### config.mk
export PLATFORM = asap7
export DESIGN_NAME = score_argmax_reader
export DESIGN_NICKNAME = d
export VERILOG_FILES = /design/src/rtl/lenet_pkg.sv /design/src/rtl/max4_signed.sv /design/src/rtl/score_argmax_reader.sv
export SDC_FILE = /design/constraint.sdc
export NUM_CORES = 1
export LEC_CHECK = 0
export ABC_CLOCK_PERIOD_IN_PS = 895
export BUFFER_PORTS_ARGS = -buffer_cell BUFx2_ASAP7_75t_R
export CORE_AREA = 1 1 11.7 11.9
export CORNER = TC
export CTS_BUF_LIST = BUFx8_ASAP7_75t_R
export CTS_CLUSTER_DIAMETER = 20
export DETAILED_ROUTE_END_ITERATION = 8
export DIE_AREA = 0 0 12.7 12.9
export PLACE_DENSITY = 0.58
export SETUP_SLACK_MARGIN = 40.0
export SLEW_MARGIN = 20
export SYNTH_ARGS = -nofsm -noshare
export SYNTH_HDL_FRONTEND = slang
export SYNTH_SLANG_ARGS = --single-unit
### constraint.sdc
# times in ps, capacitances in fF
create_clock -name clk -period 895 [get_ports clk]
set_clock_uncertainty 10 [all_clocks]
set_input_delay 179 -clock clk [delete_from_list [all_inputs] [get_ports clk]]
set_output_delay 179 -clock clk [all_outputs]
set_load 2 [all_outputs]
### src/rtl/lenet_pkg.sv
`default_nettype none
// ============================================================================
// Module      : lenet_pkg
// Description : Shared LeNet constants and the FC2 score-reader FSM encoding.
// Revision    : 1.0 - initial release
// ============================================================================
package lenet_pkg;

  localparam int SCORE_NUM       = 10;
  localparam int SRAM_DATA_WIDTH = 32;

  typedef enum logic [1:0] {
    ST_IDLE  = 2'd0,
    ST_READ  = 2'd1,
    ST_DRAIN = 2'd2,
    ST_HOLD  = 2'd3
  } argmax_state_e;

endpackage
`default_nettype wire

### src/rtl/max4_signed.sv
`default_nettype none
// ============================================================================
// Module      : max4_signed
// Description : Combinational 4-input signed maximum. On equal values the
//               lower lane wins. Returns the value and its 2-bit lane index.
// Revision    : 1.0 - initial release
// ============================================================================
module max4_signed #(
  parameter int DATA_WIDTH = 8
) (
  input  logic signed [DATA_WIDTH-1:0] i_in0,
  input  logic signed [DATA_WIDTH-1:0] i_in1,
  input  logic signed [DATA_WIDTH-1:0] i_in2,
  input  logic signed [DATA_WIDTH-1:0] i_in3,
  output logic signed [DATA_WIDTH-1:0] o_max_val,
  output logic        [1:0]            o_max_idx
);

  logic signed [DATA_WIDTH-1:0] w_lo_val;
  logic signed [DATA_WIDTH-1:0] w_hi_val;
  logic        [1:0]            w_lo_idx;
  logic        [1:0]            w_hi_idx;

  // Pairwise tree; the higher lane only wins when strictly greater, and the
  // low pair always holds lower indices, so ties resolve to the lowest lane.
  always_comb begin
    w_lo_val  = i_in0;
    w_lo_idx  = 2'd0;
    w_hi_val  = i_in2;
    w_hi_idx  = 2'd2;
    o_max_val = i_in0;
    o_max_idx = 2'd0;
    if (i_in1 > i_in0) begin
      w_lo_val = i_in1;
      w_lo_idx = 2'd1;
    end
    if (i_in3 > i_in2) begin
      w_hi_val = i_in3;
      w_hi_idx = 2'd3;
    end
    if (w_hi_val > w_lo_val) begin
      o_max_val = w_hi_val;
      o_max_idx = w_hi_idx;
    end else begin
      o_max_val = w_lo_val;
      o_max_idx = w_lo_idx;
    end
  end

endmodule
`default_nettype wire

### src/rtl/score_argmax_reader.sv
`default_nettype none
// ============================================================================
// Module      : score_argmax_reader
// Description : Reads the packed FC2 class scores from SRAM f after fc2_done,
//               finds the signed maximum (lowest index on ties) and offers
//               the winning class id/score on a valid/ready handshake.
// Revision    : 1.0 - initial release
// ============================================================================
module score_argmax_reader
  import lenet_pkg::*;
#(
  parameter int DATA_WIDTH             = 8,
  parameter int SCORE_NUM              = lenet_pkg::SCORE_NUM,
  parameter int DATA_NUM_PER_SRAM_ADDR = 4
) (
  input  logic                  clk,
  input  logic                  srstn,
  input  logic                  fc2_done,
  output logic [9:0]            sram_raddr_f,
  input  logic [31:0]           sram_rdata_f,
  output logic                  class_valid,
  input  logic                  class_ready,
  output logic [3:0]            class_id,
  output logic [DATA_WIDTH-1:0] class_score,
  output logic                  busy
);

  localparam int c_word_num = (SCORE_NUM + DATA_NUM_PER_SRAM_ADDR - 1) / DATA_NUM_PER_SRAM_ADDR;
  localparam logic [9:0] c_last_addr = 10'(c_word_num - 1);
  localparam logic signed [DATA_WIDTH-1:0] c_most_neg = {1'b1, {(DATA_WIDTH-1){1'b0}}};

  argmax_state_e r_state;
  argmax_state_e w_state_nxt;

  logic [9:0]                   r_cnt;
  logic signed [DATA_WIDTH-1:0] r_max;
  logic [3:0]                   r_idx;

  logic                         w_start;
  logic                         w_fold;
  logic [9:0]                   w_word;
  logic [11:0]                  w_base;
  logic signed [DATA_WIDTH-1:0] w_lane_val [4];
  logic signed [DATA_WIDTH-1:0] w_blk_max;
  logic [1:0]                   w_blk_lane;
  logic [3:0]                   w_cand_idx;

  // A run only launches from IDLE, so fc2_done while busy is dropped.
  assign w_start = (r_state == ST_IDLE) && fc2_done;

  // Read data lags the address by one cycle: fold from the second READ cycle
  // onwards, and once more in DRAIN for the last word.
  assign w_fold = ((r_state == ST_READ) && (r_cnt != 10'd0)) || (r_state == ST_DRAIN);
  assign w_word = (r_state == ST_DRAIN) ? c_last_addr : (r_cnt - 10'd1);
  assign w_base = {w_word, 2'b00};

  // Lane k holds score base+k in the k-th byte from the top; lanes past the
  // last real score are forced to the most negative value so they never win.
  generate
    for (genvar k = 0; k < 4; k++) begin : g_lane
      assign w_lane_val[k] = ((w_base + 12'(k)) < 12'(SCORE_NUM))
                           ? sram_rdata_f[SRAM_DATA_WIDTH-1-k*DATA_WIDTH -: DATA_WIDTH]
                           : c_most_neg;
    end
  endgenerate

  max4_signed #(
    .DATA_WIDTH (DATA_WIDTH)
  ) u_max4 (
    .i_in0     (w_lane_val[0]),
    .i_in1     (w_lane_val[1]),
    .i_in2     (w_lane_val[2]),
    .i_in3     (w_lane_val[3]),
    .o_max_val (w_blk_max),
    .o_max_idx (w_blk_lane)
  );

  assign w_cand_idx = w_base[3:0] + {2'b00, w_blk_lane};

  // State register.
  always_ff @(posedge clk or negedge srstn) begin
    if (!srstn) begin
      r_state <= ST_IDLE;
    end else begin
      r_state <= w_state_nxt;
    end
  end

  // Next-state and handshake/address outputs.
  always_comb begin
    w_state_nxt  = r_state;
    busy         = 1'b1;
    class_valid  = 1'b0;
    sram_raddr_f = 10'd0;
    unique case (r_state)
      ST_IDLE: begin
        busy = 1'b0;
        if (fc2_done) w_state_nxt = ST_READ;
      end
      ST_READ: begin
        sram_raddr_f = r_cnt;
        if (r_cnt == c_last_addr) w_state_nxt = ST_DRAIN;
      end
      ST_DRAIN: begin
        w_state_nxt = ST_HOLD;
      end
      ST_HOLD: begin
        class_valid = 1'b1;
        if (class_ready) w_state_nxt = ST_IDLE;
      end
      default: begin
        w_state_nxt = ST_IDLE;
      end
    endcase
  end

  // Address counter: steps once per READ cycle, otherwise parked at 0.
  always_ff @(posedge clk or negedge srstn) begin
    if (!srstn) begin
      r_cnt <= 10'd0;
    end else if ((r_state == ST_READ) && (r_cnt != c_last_addr)) begin
      r_cnt <= r_cnt + 10'd1;
    end else begin
      r_cnt <= 10'd0;
    end
  end

  // Running max/index: cleared on launch, replaced only on a strictly
  // greater block maximum so earlier (lower) indices win ties.
  always_ff @(posedge clk or negedge srstn) begin
    if (!srstn) begin
      r_max <= '0;
      r_idx <= 4'd0;
    end else if (w_start) begin
      r_max <= c_most_neg;
      r_idx <= 4'd0;
    end else if (w_fold && (w_blk_max > r_max)) begin
      r_max <= w_blk_max;
      r_idx <= w_cand_idx;
    end
  end

  assign class_id    = r_idx;
  assign class_score = r_max;

endmodule
`default_nettype wire

==> run summary, run 1 <==
PLACED DESIGN
-------------------------------------------------------------------------------------
Routability congestion estimate                                                 0.543
Estimated wirelength of the detail-placed design                               787 um
Port Buffer Count                                                                  59
Post-placement cell count                                                         529

STA
-------------------------------------------------------------------------------------
Unrepaired setup endpoints after global routing                                 false
TNS Setup                                                                        0 ps
Clock period minus final worst setup slack                                     820 ps
Worst hold-check slack                                                        62.4 ps
Final setup violation count                                                         0
Actual transition at the worst max-transition pin                              127 ps
Final worst path period share                                                   91.6%
Max Slew Vio Count                                                                  0
Achievable clock frequency                                                   1220 MHz
Slew headroom                                                                   60.3%
Final Hold Violating Endpoints                                                      0

YOSYS
-------------------------------------------------------------------------------------
Share of flip-flops with an asynchronous set or reset after synthesis            100%
Dominant combinational cell family by area after synthesis               simple AND/OR/NAND/NOR gates
Post-synthesis share of cell area spent on and, or, nand and nor gates          34.7%
Primary flip-flop cell chosen by synthesis mapping                        DFFASRHQNx1
Yosys synthesis warning count                                                       1
Average size of a mapped cell                                               0.117 um2
Compound-cell area share of the yosys netlist                                   28.8%
XOR/XNOR Fraction of Synth Area                                                 6.84%
Number of storage elements in the synthesis netlist                                24
Seq/Total Area, Yosys                                                           20.3%
Synthesized netlist cell count                                                    384
Post-synthesis instance area                                                 44.8 um2
Post-synthesis cell type count                                                     45
Post-synthesis adder-cell area fraction                                        0.586%

DIE
-------------------------------------------------------------------------------------
I/O pin count                                                                      60
Core Region                                                                   115 um2
Starting density of the core                                                    39.0%
Die height                                                                    12.9 um
Die area                                                                      164 um2
Overall die width                                                             12.7 um
Num rows                                                                           40

SETUP PATH
-------------------------------------------------------------------------------------
Path type of the worst setup path                                           in -> reg
Worst EP arrival                                                               850 ps
Endpoint kind of the worst setup timing path                                flip-flop
Worst EP required                                                              925 ps
Launching element type of the critical path                                 input pin
Crit Path Max Fanout                                                               21

CLOCK TREE
-------------------------------------------------------------------------------------
Total number of clock tree sinks                                                   24
Number of buffers inserted by hold repair at cts                                    0
Clock slew at reported path FFs                                                 19 ps
Clock tree from TritonCTS                                                        done
Post-CTS Setup Bufs                                                                 0
Max Buffers Root-to-Sink                                                            2
CTS buffer count                                                                    3
Clock latency on the worst-skew pair                                            47 ps
H-tree lvl count                                                                    1
Clock root buffer                                                               BUFx8

GLOBAL ROUTE
-------------------------------------------------------------------------------------
Total track usage                                                               6.97%
M2 routing resource usage after global routing                                  15.4%
GR M4 Demand/Resource                                                           1.54%
Pin count of the biggest net entering global routing                               25
Number of global-route vias before repair                                        3398
Routing usage on M3                                                             15.1%
Routing layer with the top usage in global route                                   M2
Total gr overflow                                                                   0
Global-route wire length before repair                                        1.54 mm

RUN STATUS
-------------------------------------------------------------------------------------
Run status                                                               finished clean

POWER
-------------------------------------------------------------------------------------
Peak supply drop                                                              2.80 mV
Switch share                                                                    48.8%
Total net switching power                                                  0.000188 W
Combinational power share                                                       79.2%
Power per standard cell area                                              7490 nW/um2
Clock power frac                                                                 5.9%
Final Power                                                                0.000386 W
Total internal power                                                       0.000198 W
Part of the power in registers                                                  14.9%
Static leakage                                                                39.4 nW

DRT
-------------------------------------------------------------------------------------
DR vias                                                                          3572
Number of routed nets with antenna violations                                       0
First-pass DRT Iterations                                                           4
Post-detailed-routing wire length                                              951 um
Wire per inst                                                                 1.78 um
Vias per inst                                                                    6.70
Number of DRC markers in iteration 0                                              112
Number of design rule violations left after detail routing                          0

CELLS AND AREA
-------------------------------------------------------------------------------------
Ratio of cells with drive above 1 in the final layout                           37.3%
NumNets Final                                                                     490
Post-Layout Cell Count                                                            533
Syn-to-layout area delta                                                        15.2%
Antenna Diode Count                                                                 0
Top library cells by usage in the layout, fill and taps aside            59 x BUFx2, 49 x INVx1, 31 x AND3x1, 27 x NOR2x1, 26 x OR3x1
Most common cell after layout, fill and taps aside                              BUFx2

MIN PATH
-------------------------------------------------------------------------------------
Type of the tightest min-delay check                                       reg -> reg

FLOW RUN
-------------------------------------------------------------------------------------
Number of maximum-capacitance violations                                            0

[power groups by stage]
stage                     combinational (W)  sequential (W)  clock [W]
after detailed placement           0.000304       0.0000584          0
after global routing               0.000320       0.0000590  0.0000238
final                              0.000306       0.0000576  0.0000227
after global placement             0.000302       0.0000585          0
after CTS                          0.000306       0.0000578  0.0000228
after floorplan                    0.000286       0.0000502          0
[cell type report]
class / instances / area [um2]
Tie cell: 24 / 1.05
Fill cell: 637 / 63.3
Multi-Input combinational cell: 291 / 31.8
Sequential cell: 24 / 9.10
Tap cell: 80 / 2.33
Clock inverter: 1 / 0.0729
Clock buffer: 3 / 0.525
Timing Repair Buffer: 61 / 4.53
Inverter: 49 / 2.14
[timing repair]
| item | CTS | global route |
|---|---|---|
| resized for setup | 0 | 1 |
| hold endpoints to repair | 0 | 0 |
| setup endpoints to repair | 0 | 1 |
[sequential cells by signal, summed over array words and instances, names as in the netlist]
| name | count |
|---|---|
| r_cnt | 10 |
| class_score | 8 |
| class_id | 4 |
| r_state | 2 |
[final timing paths]
check	from	endpoint	slack, ps	depth (start not counted)
min reg2reg	class_id[3]$_DFFE_PN0P_	class_id[3]$_DFFE_PN0P_	62	2
min	class_id[3]$_DFFE_PN0P_	class_id[3]$_DFFE_PN0P_	62	2
max reg2reg	r_cnt[8]$_DFF_PN0_	class_id[0]$_DFFE_PN0P_	91	17
max in group asynchronous	srstn	r_cnt[1]$_DFF_PN0_	714	1
min in group asynchronous	srstn	class_id[3]$_DFFE_PN0P_	136	1
max	sram_rdata_f[9]	class_id[0]$_DFFE_PN0P_	75	19
[layer usage]
metal,routed length (um),share of wire (%),vias up
M1,-,-,1455
M3,494,52,132
M4,54,5.7,39
M5,33,3.5,0
M2,369,39,1946
M7,0,0,-
M6,0,0,0
[Yosys cell counts (2+ instances only)]
| cell | count | share of area [%] |
|---|---|---|
| OA31x2 | 2 | 0.98 |
| AND4x1 | 8 | 1.8 |
| NAND3x1 | 5 | 1.8 |
| AO31x2 | 5 | 2.6 |
| AND2x2 | 21 | 4.1 |
| DFFASRHQNx1 | 24 | 20 |
| OR3x1 | 26 | 5.1 |
| AOI22x1 | 3 | 0.98 |
| AO21x2 | 2 | 0.46 |
| AO221x1 | 3 | 0.98 |
| BUFx3 | 5 | 0.98 |
| AND5x1 | 4 | 1.0 |
| INVx1 | 49 | 4.8 |
| OA21x2 | 25 | 5.7 |
| AO22x1 | 3 | 0.88 |
| AO211x2 | 4 | 2.1 |
| NOR3x1 | 3 | 1.1 |
| OAI21x1 | 11 | 2.9 |
| MAJx2 | 2 | 0.59 |
| OR2x2 | 8 | 1.6 |
| AOI211x1 | 2 | 0.78 |
| BUFx4f | 3 | 0.78 |
| NAND2x1 | 23 | 4.5 |
| NOR2x1 | 28 | 5.5 |
| AOI21x1 | 6 | 1.6 |
| AO21x1 | 22 | 4.3 |
| OA211x2 | 10 | 2.6 |
| AND3x1 | 31 | 6.1 |
| XNOR2x2 | 5 | 1.8 |
| BUFx6f | 2 | 0.65 |
| BUFx2 | 9 | 1.5 |
| XOR2x2 | 13 | 4.7 |
| OR4x1 | 5 | 1.1 |
[cell families after synthesis]
logic type / count (synthesis)
simple gates: 166
xor+xnor: 19
buf+inv: 68
compound gates: 104
fa+ha+maj: 2
other cells: 1
flops: 24
[metrics by stage]
stage / util (%) / worst slack (ps) / instance area (um2)
floorplan: - / 85.5 / 45.8
global placement: 44.3 / 19.8 / 50.9
detailed placement: 44.3 / 10.6 / 50.9
CTS: 44.8 / 59.0 / 51.5
global route: 44.9 / 55.8 / 51.6
finish: 44.9 / 75.1 / 51.6
[worst max-delay path: stages]
cell and delay (ps):
BUFx2 25, XOR2x2 30, OR4x1 37, OR4x1 42, NAND3x1 18, AOI211x1 16
BUFx6f 32, OR3x1 37, AND2x2 26, OA211x2 38, OR2x2 23, AO32x2 56
NOR2x1 52, AO21x2 44, MAJx2 28, OA33x2 25, AND4x2 57, NOR2x2 39
OA211x2 40
Note: power is estimated with default switching activity, not from simulation.
==> inputs of run 2 (changes only) <==
- PLACE_DENSITY: 0.58 -> default
==> run 2 against run 1 <==
  * Global-route usage is 0.19 points lower
  * Critical path depth is the same
  * Sequential power about the same
  * Highest routed layer unchanged
  * Clock power shrank 3%
  * Fmax decreased by 0.69%
  * Final area fell by 0.11%
  * Core utilization is 0.051 points lower
  * Largest cell class unchanged
  * Worst hold slack improved by 1.4 ps
  * Critical path type unchanged
  * Register-to-register slack lost 9 ps
  * Worst setup slack got worse by 5.7 ps
==> run summary, run 2 (same netlist as run 1, synthesis figures left out) <==
RUN STATUS
----------------------------------------------------------------------------------
Run status                                                            finished clean

GLOBAL ROUTE
----------------------------------------------------------------------------------
Total gr overflow                                                                0
Total track usage                                                            6.78%
Global-route wire length before repair                                     1.51 mm
Number of global-route vias before repair                                     3411
Pin count of the biggest net entering global routing                            25

CELLS AND AREA
----------------------------------------------------------------------------------
Most common cell after layout, fill and taps aside                           BUFx2
Top library cells by usage in the layout, fill and taps aside         59 x BUFx2, 49 x INVx1, 31 x AND3x1, 28 x NOR2x1, 26 x OR3x1
NumNets Final                                                                  490
Largest reg by FF count                                                      r_cnt
Antenna Diode Count                                                              0
Syn-to-layout area delta                                                     15.0%
Flip-flop count of the largest register, all copies and words added             10
Finished layout cell area                                                 51.5 um2
Ratio of cells with drive above 1 in the final layout                        37.1%

CLOCK TREE
----------------------------------------------------------------------------------
Number of gates resized after CTS                                                0
CTS buffer count                                                                 3
Post-CTS Setup Bufs                                                              0
Clock root buffer                                                            BUFx8
Clock slew at reported path FFs                                              18 ps
Clock tree from TritonCTS                                                     done
H-tree lvl count                                                                 1
Number of buffers inserted by hold repair at cts                                 0
Max Buffers Root-to-Sink                                                         2
Clock latency on the worst-skew pair                                         46 ps
Total number of clock tree sinks                                                24

DIE
----------------------------------------------------------------------------------
I/O pin count                                                                   60
Num rows                                                                        40
Starting density of the core                                                 39.0%
Die area                                                                   164 um2
Overall die width                                                          12.7 um
Die height                                                                 12.9 um
Core Region                                                                115 um2

STA
----------------------------------------------------------------------------------
Slew headroom                                                                61.1%
Max Slew Vio Count                                                               0
TNS Setup                                                                     0 ps
Achievable clock frequency                                                1210 MHz
Final Hold Violating Endpoints                                                   0
Unrepaired setup endpoints after global routing                              false
Actual transition at the worst max-transition pin                           124 ps
Final worst path period share                                                92.2%
Clock period minus final worst setup slack                                  826 ps
Final setup violation count                                                      0

POWER
----------------------------------------------------------------------------------
Static leakage                                                             39.4 nW
Peak supply drop                                                           3.24 mV
Power per standard cell area                                           7430 nW/um2
Final Power                                                             0.000382 W

SETUP PATH
----------------------------------------------------------------------------------
Crit Path Max Fanout                                                            21
Launching element type of the critical path                              input pin
R2R setup slack                                                              83 ps
Path type of the worst setup path                                        in -> reg
Worst EP arrival                                                            857 ps
Worst EP required                                                           926 ps
Endpoint kind of the worst setup timing path                             flip-flop

MIN PATH
----------------------------------------------------------------------------------
Type of the tightest min-delay check                                    reg -> reg

DRT
----------------------------------------------------------------------------------
Post-detailed-routing wire length                                           926 um
Number of design rule violations left after detail routing                       0
DR vias                                                                       3623
Vias per inst                                                                 6.80
Wire per inst                                                              1.74 um
First-pass DRT Iterations                                                        4
Number of DRC markers in iteration 0                                            54
Number of routed nets with antenna violations                                    0

PLACED DESIGN
----------------------------------------------------------------------------------
Port Buffer Count                                                               59
DP Area                                                                   50.9 um2
Routability congestion estimate                                              0.544
Estimated wirelength of the detail-placed design                            776 um

FLOW RUN
----------------------------------------------------------------------------------
Number of maximum-capacitance violations                                         0

## run 2: changes by cell type in the layout (fill, tap and decap cells not counted)
cell	delta
NOR2x1	+1
NOR2x2	-1
## run 2: layer usage
layer / share of wire, % / GRT usage (%) / routed length [um]
M2: 39 / 15.2 / 359
M3: 52 / 14.7 / 479
M4: 6.0 / 1.44 / 56
M5: 3.2 / 1.34 / 30
M6: 0 / 0 / 0
M7: 0 / 0 / 0
## run 2: layout make-up
| cell class | instances | area, um2 |
|---|---|---|
| flip-flops and latches | 24 | 9.10 |
| inverters | 49 | 2.14 |
| repair buffers | 61 | 4.53 |
| multi-input cells | 291 | 31.7 |
| tie cells | 24 | 1.05 |
| clock inverters | 1 | 0.0729 |
| clock buffers | 3 | 0.525 |
| fillers | 636 | 63.4 |
| well taps | 80 | 2.33 |
## run 2: worst max-delay path, stage by stage
cell and delay (ps):
BUFx2 24, XOR2x2 30, OR4x1 38, OR4x1 42, NAND3x1 18, AOI211x1 16, BUFx6f 32, OR3x1 37
AND2x2 25, OR2x2 23, OA211x2 37, AO32x2 58, NOR2x1 52, AO211x2 42, AND5x1 43, OA21x2 23
OA21x2 38, NOR2x1 50, OA211x2 45
## run 2: path summary, 6_finish.rpt
| path | start | end | cells after the start |
|---|---|---|---|
| min in group asynchronous | srstn | r_cnt[6]$_DFF_PN0_ | 1 |
| max | sram_rdata_f[9] | class_id[0]$_DFFE_PN0P_ | 19 |
| max reg2reg | r_cnt[8]$_DFF_PN0_ | class_id[0]$_DFFE_PN0P_ | 17 |
| min | class_id[3]$_DFFE_PN0P_ | class_id[3]$_DFFE_PN0P_ | 2 |
| max in group asynchronous | srstn | class_score[6]$_DFFE_PN0P_ | 1 |
| min reg2reg | class_id[3]$_DFFE_PN0P_ | class_id[3]$_DFFE_PN0P_ | 2 |
## run 2: stage by stage
step | instances | setup slack [ps] | util, % | hold WS [ps]
final | 533 | 69.4 | 44.8 | 63.8
after global routing | 533 | 45.5 | 44.8 | 67.2
after CTS | 533 | 72.0 | 44.8 | 64.2
after detailed placement | 529 | 21.7 | 44.3 | 64.4
after global placement | 529 | 29.0 | 44.3 | 64.3
after floorplan | 407 | 85.5 | - | 61.4
## run 2: where the power goes
| part | switching, W | internal (W) | total [W] |
|---|---|---|---|
| Clock | 0.0000102 | 0.0000119 | 0.0000221 |
| Sequential | 0.0000152 | 0.0000424 | 0.0000576 |
| Combinational | 0.000161 | 0.000142 | 0.000303 |
==> inputs of run 3 (changes only) <==
- RECOVER_POWER: default -> 100
==> run 3 against run 2 <==
  * Via count decreased by 0.52%
  * First-iteration DRC count decreased by 20%
  * Global-route usage unchanged
  * Largest cell class unchanged
==> run summary, run 3 (same netlist as run 1, synthesis figures left out) <==
CELLS AND AREA
----------------------------------------------------------------------------------
Syn-to-layout area delta                                                     15.0%
Antenna Diode Count                                                              0
Largest reg by FF count                                                      r_cnt
Top library cells by usage in the layout, fill and taps aside         59 x BUFx2, 49 x INVx1, 31 x AND3x1, 28 x NOR2x1, 26 x OR3x1
Ratio of cells with drive above 1 in the final layout                        36.9%
NumNets Final                                                                  490
Most common cell after layout, fill and taps aside                           BUFx2
Flip-flop count of the largest register, all copies and words added             10
Core utilization of the finished layout                                      44.8%

DIE
----------------------------------------------------------------------------------
Starting density of the core                                                 39.0%
Die height                                                                 12.9 um
Core Region                                                                115 um2
Die area                                                                   164 um2
Num rows                                                                        40
I/O pin count                                                                   60
Overall die width                                                          12.7 um

SETUP PATH
----------------------------------------------------------------------------------
Crit Path Max Fanout                                                            21
Critical path launch point                                            sram_rdata_f[9]
Launching element type of the critical path                              input pin
Timing endpoint of the critical path                                  class_id[0]$_DFFE_PN0P_
Maximum cell stage delay along the critical path                             66 ps
Worst EP required                                                           926 ps
End of the worst register-to-register path                            class_id[0]$_DFFE_PN0P_
Endpoint kind of the worst setup timing path                             flip-flop
Crit path max-delay cell type                                               AO32x1
Top cell family by delay on the critical path                         simple AND/OR/NAND/NOR gates
Origin of the critical flop-to-flop path                              r_cnt[8]$_DFF_PN0_
Number of cells on the worst reg-to-reg path                                    17
Worst EP arrival                                                            875 ps
R2R setup slack                                                              65 ps
Path type of the worst setup path                                        in -> reg
Count of buffer and inverter cells on the critical path                          2
Total stage count of the critical path                                          19
Cell-by-cell listing of the critical path                             BUFx2 -> XOR2x2 -> OR4x1 -> OR4x1 -> NAND3x1 -> AOI211x1 -> BUFx6f -> OR3x1 -> AND2x2 -> OA211x2 -> OR2x2 -> AO32x1 -> NOR2x1 -> AO211x2 -> AND5x1 -> OA21x2 -> OA21x2 -> NOR2x1 -> OA211x2

POWER
----------------------------------------------------------------------------------
Static leakage                                                             39.4 nW
Switch share                                                                 48.8%
Power per standard cell area                                           7410 nW/um2
Combinational power share                                                    79.1%
Total internal power                                                    0.000195 W
Part of the power in registers                                               15.1%
Total net switching power                                               0.000186 W
Final Power                                                             0.000381 W
Peak supply drop                                                           3.21 mV
Clock power frac                                                              5.8%

CLOCK TREE
----------------------------------------------------------------------------------
Total number of clock tree sinks                                                24
H-tree lvl count                                                                 1
Clock latency on the worst-skew pair                                         46 ps
Clock root buffer                                                            BUFx8
Number of buffers inserted by hold repair at cts                                 0
Clock slew at reported path FFs                                              18 ps
Number of gates resized after CTS                                                0
Max Buffers Root-to-Sink                                                         2
Post-CTS Setup Bufs                                                              0
Clock tree from TritonCTS                                                     done
CTS buffer count                                                                 3

MIN PATH
----------------------------------------------------------------------------------
Number of cells on the worst hold path                                           2
Type of the tightest min-delay check                                    reg -> reg

DRT
----------------------------------------------------------------------------------
First-pass DRT Iterations                                                        4
Wire per inst                                                              1.73 um
Routed length on M2                                                         358 um
Vias per inst                                                                 6.76
Number of DRC markers in iteration 0                                            43
M3 wirelength from detailed routing                                         478 um
Number of routed nets with antenna violations                                    0
Number of design rule violations left after detail routing                       0
Routed length on M4                                                          56 um
DR vias                                                                       3604
Highest routed layer                                                            M5
Post-detailed-routing wire length                                           924 um

STA
----------------------------------------------------------------------------------
Clock period minus final worst setup slack                                  845 ps
Final Hold Violating Endpoints                                                   0
Final worst path period share                                                94.4%
Achievable clock frequency                                                1180 MHz
Max Slew Vio Count                                                               0
Final setup violation count                                                      0
Actual transition at the worst max-transition pin                           124 ps
Unrepaired setup endpoints after global routing                              false
Post-route worst setup slack                                               50.5 ps
Worst hold-check slack                                                     63.8 ps
Slew headroom                                                                61.1%
TNS Setup                                                                     0 ps

PLACED DESIGN
----------------------------------------------------------------------------------
Port Buffer Count                                                               59
Worst slack, placed                                                        21.7 ps
Routability congestion estimate                                              0.544
Estimated wirelength of the detail-placed design                            776 um

FLOW RUN
----------------------------------------------------------------------------------
Number of maximum-capacitance violations                                         0

RUN STATUS
----------------------------------------------------------------------------------
Run status                                                            finished clean

GLOBAL ROUTE
----------------------------------------------------------------------------------
Global-route wire length before repair                                     1.51 mm
Number of global-route vias before repair                                     3411
Total gr overflow                                                                0
Total track usage                                                            6.78%
Pin count of the biggest net entering global routing                            25

-- run 3: metrics by stage --
step           std cells  area, um2
2_1_floorplan        407       45.8
6_report             533       51.5
4_1_cts              533       51.5
5_1_grt              533       51.5
3_3_place_gp         529       50.9
3_5_place_dp         529       50.9
-- run 3: worst min-delay path by stage --
stage | startpoint | to | slack (ps)
after floorplan | class_id[3]$_DFFE_PN0P_ | class_id[3]$_DFFE_PN0P_ | 61
after global placement | class_id[3]$_DFFE_PN0P_ | class_id[3]$_DFFE_PN0P_ | 64
after detailed placement | class_id[3]$_DFFE_PN0P_ | class_id[3]$_DFFE_PN0P_ | 64
after CTS | class_id[3]$_DFFE_PN0P_ | class_id[3]$_DFFE_PN0P_ | 64
after global routing | class_id[3]$_DFFE_PN0P_ | class_id[3]$_DFFE_PN0P_ | 67
final | class_id[3]$_DFFE_PN0P_ | class_id[3]$_DFFE_PN0P_ | 64
-- run 3: power by group through the flow --
stage,registers [W],logic (W),clock network (W)
2_1_floorplan,0.0000502,0.000286,0
3_3_place_gp,0.0000585,0.000301,0
3_5_place_dp,0.0000585,0.000302,0
4_1_cts,0.0000578,0.000303,0.0000225
5_1_grt,0.0000588,0.000316,0.0000235
6_report,0.0000576,0.000302,0.0000222
-- run 3: cell type report --
class / count / area (um2)
Timing Repair Buffer: 61 / 4.53
Tap cell: 80 / 2.33
Inverter: 49 / 2.14
Tie cell: 24 / 1.05
Clock buffer: 3 / 0.525
Multi-Input combinational cell: 291 / 31.7
Fill cell: 637 / 63.4
Clock inverter: 1 / 0.0729
Sequential cell: 24 / 9.10
-- run 3: routing by layer --
metal | vias up | track usage (%)
M4 | 39 | 1.44
M7 | - | 0
M1 | 1455 | -
M5 | 0 | 1.34
M6 | 0 | 0
M2 | 1955 | 15.2
M3 | 155 | 14.7
-- run 3: worst register-to-register path, stage by stage, from the launching register on --
cell and delay (ps):
DFFASRHQNx1 87, AND5x1 59, AO32x1 64, AND5x1 57, AO211x2 34, NAND2x2 22, AND3x1 24, AO21x1 32
OR2x2 28, OA211x2 37, AO32x1 66, NOR2x1 62, AO211x2 44, AND5x1 42, OA21x2 23, OA21x2 38
NOR2x1 50, OA211x2 46
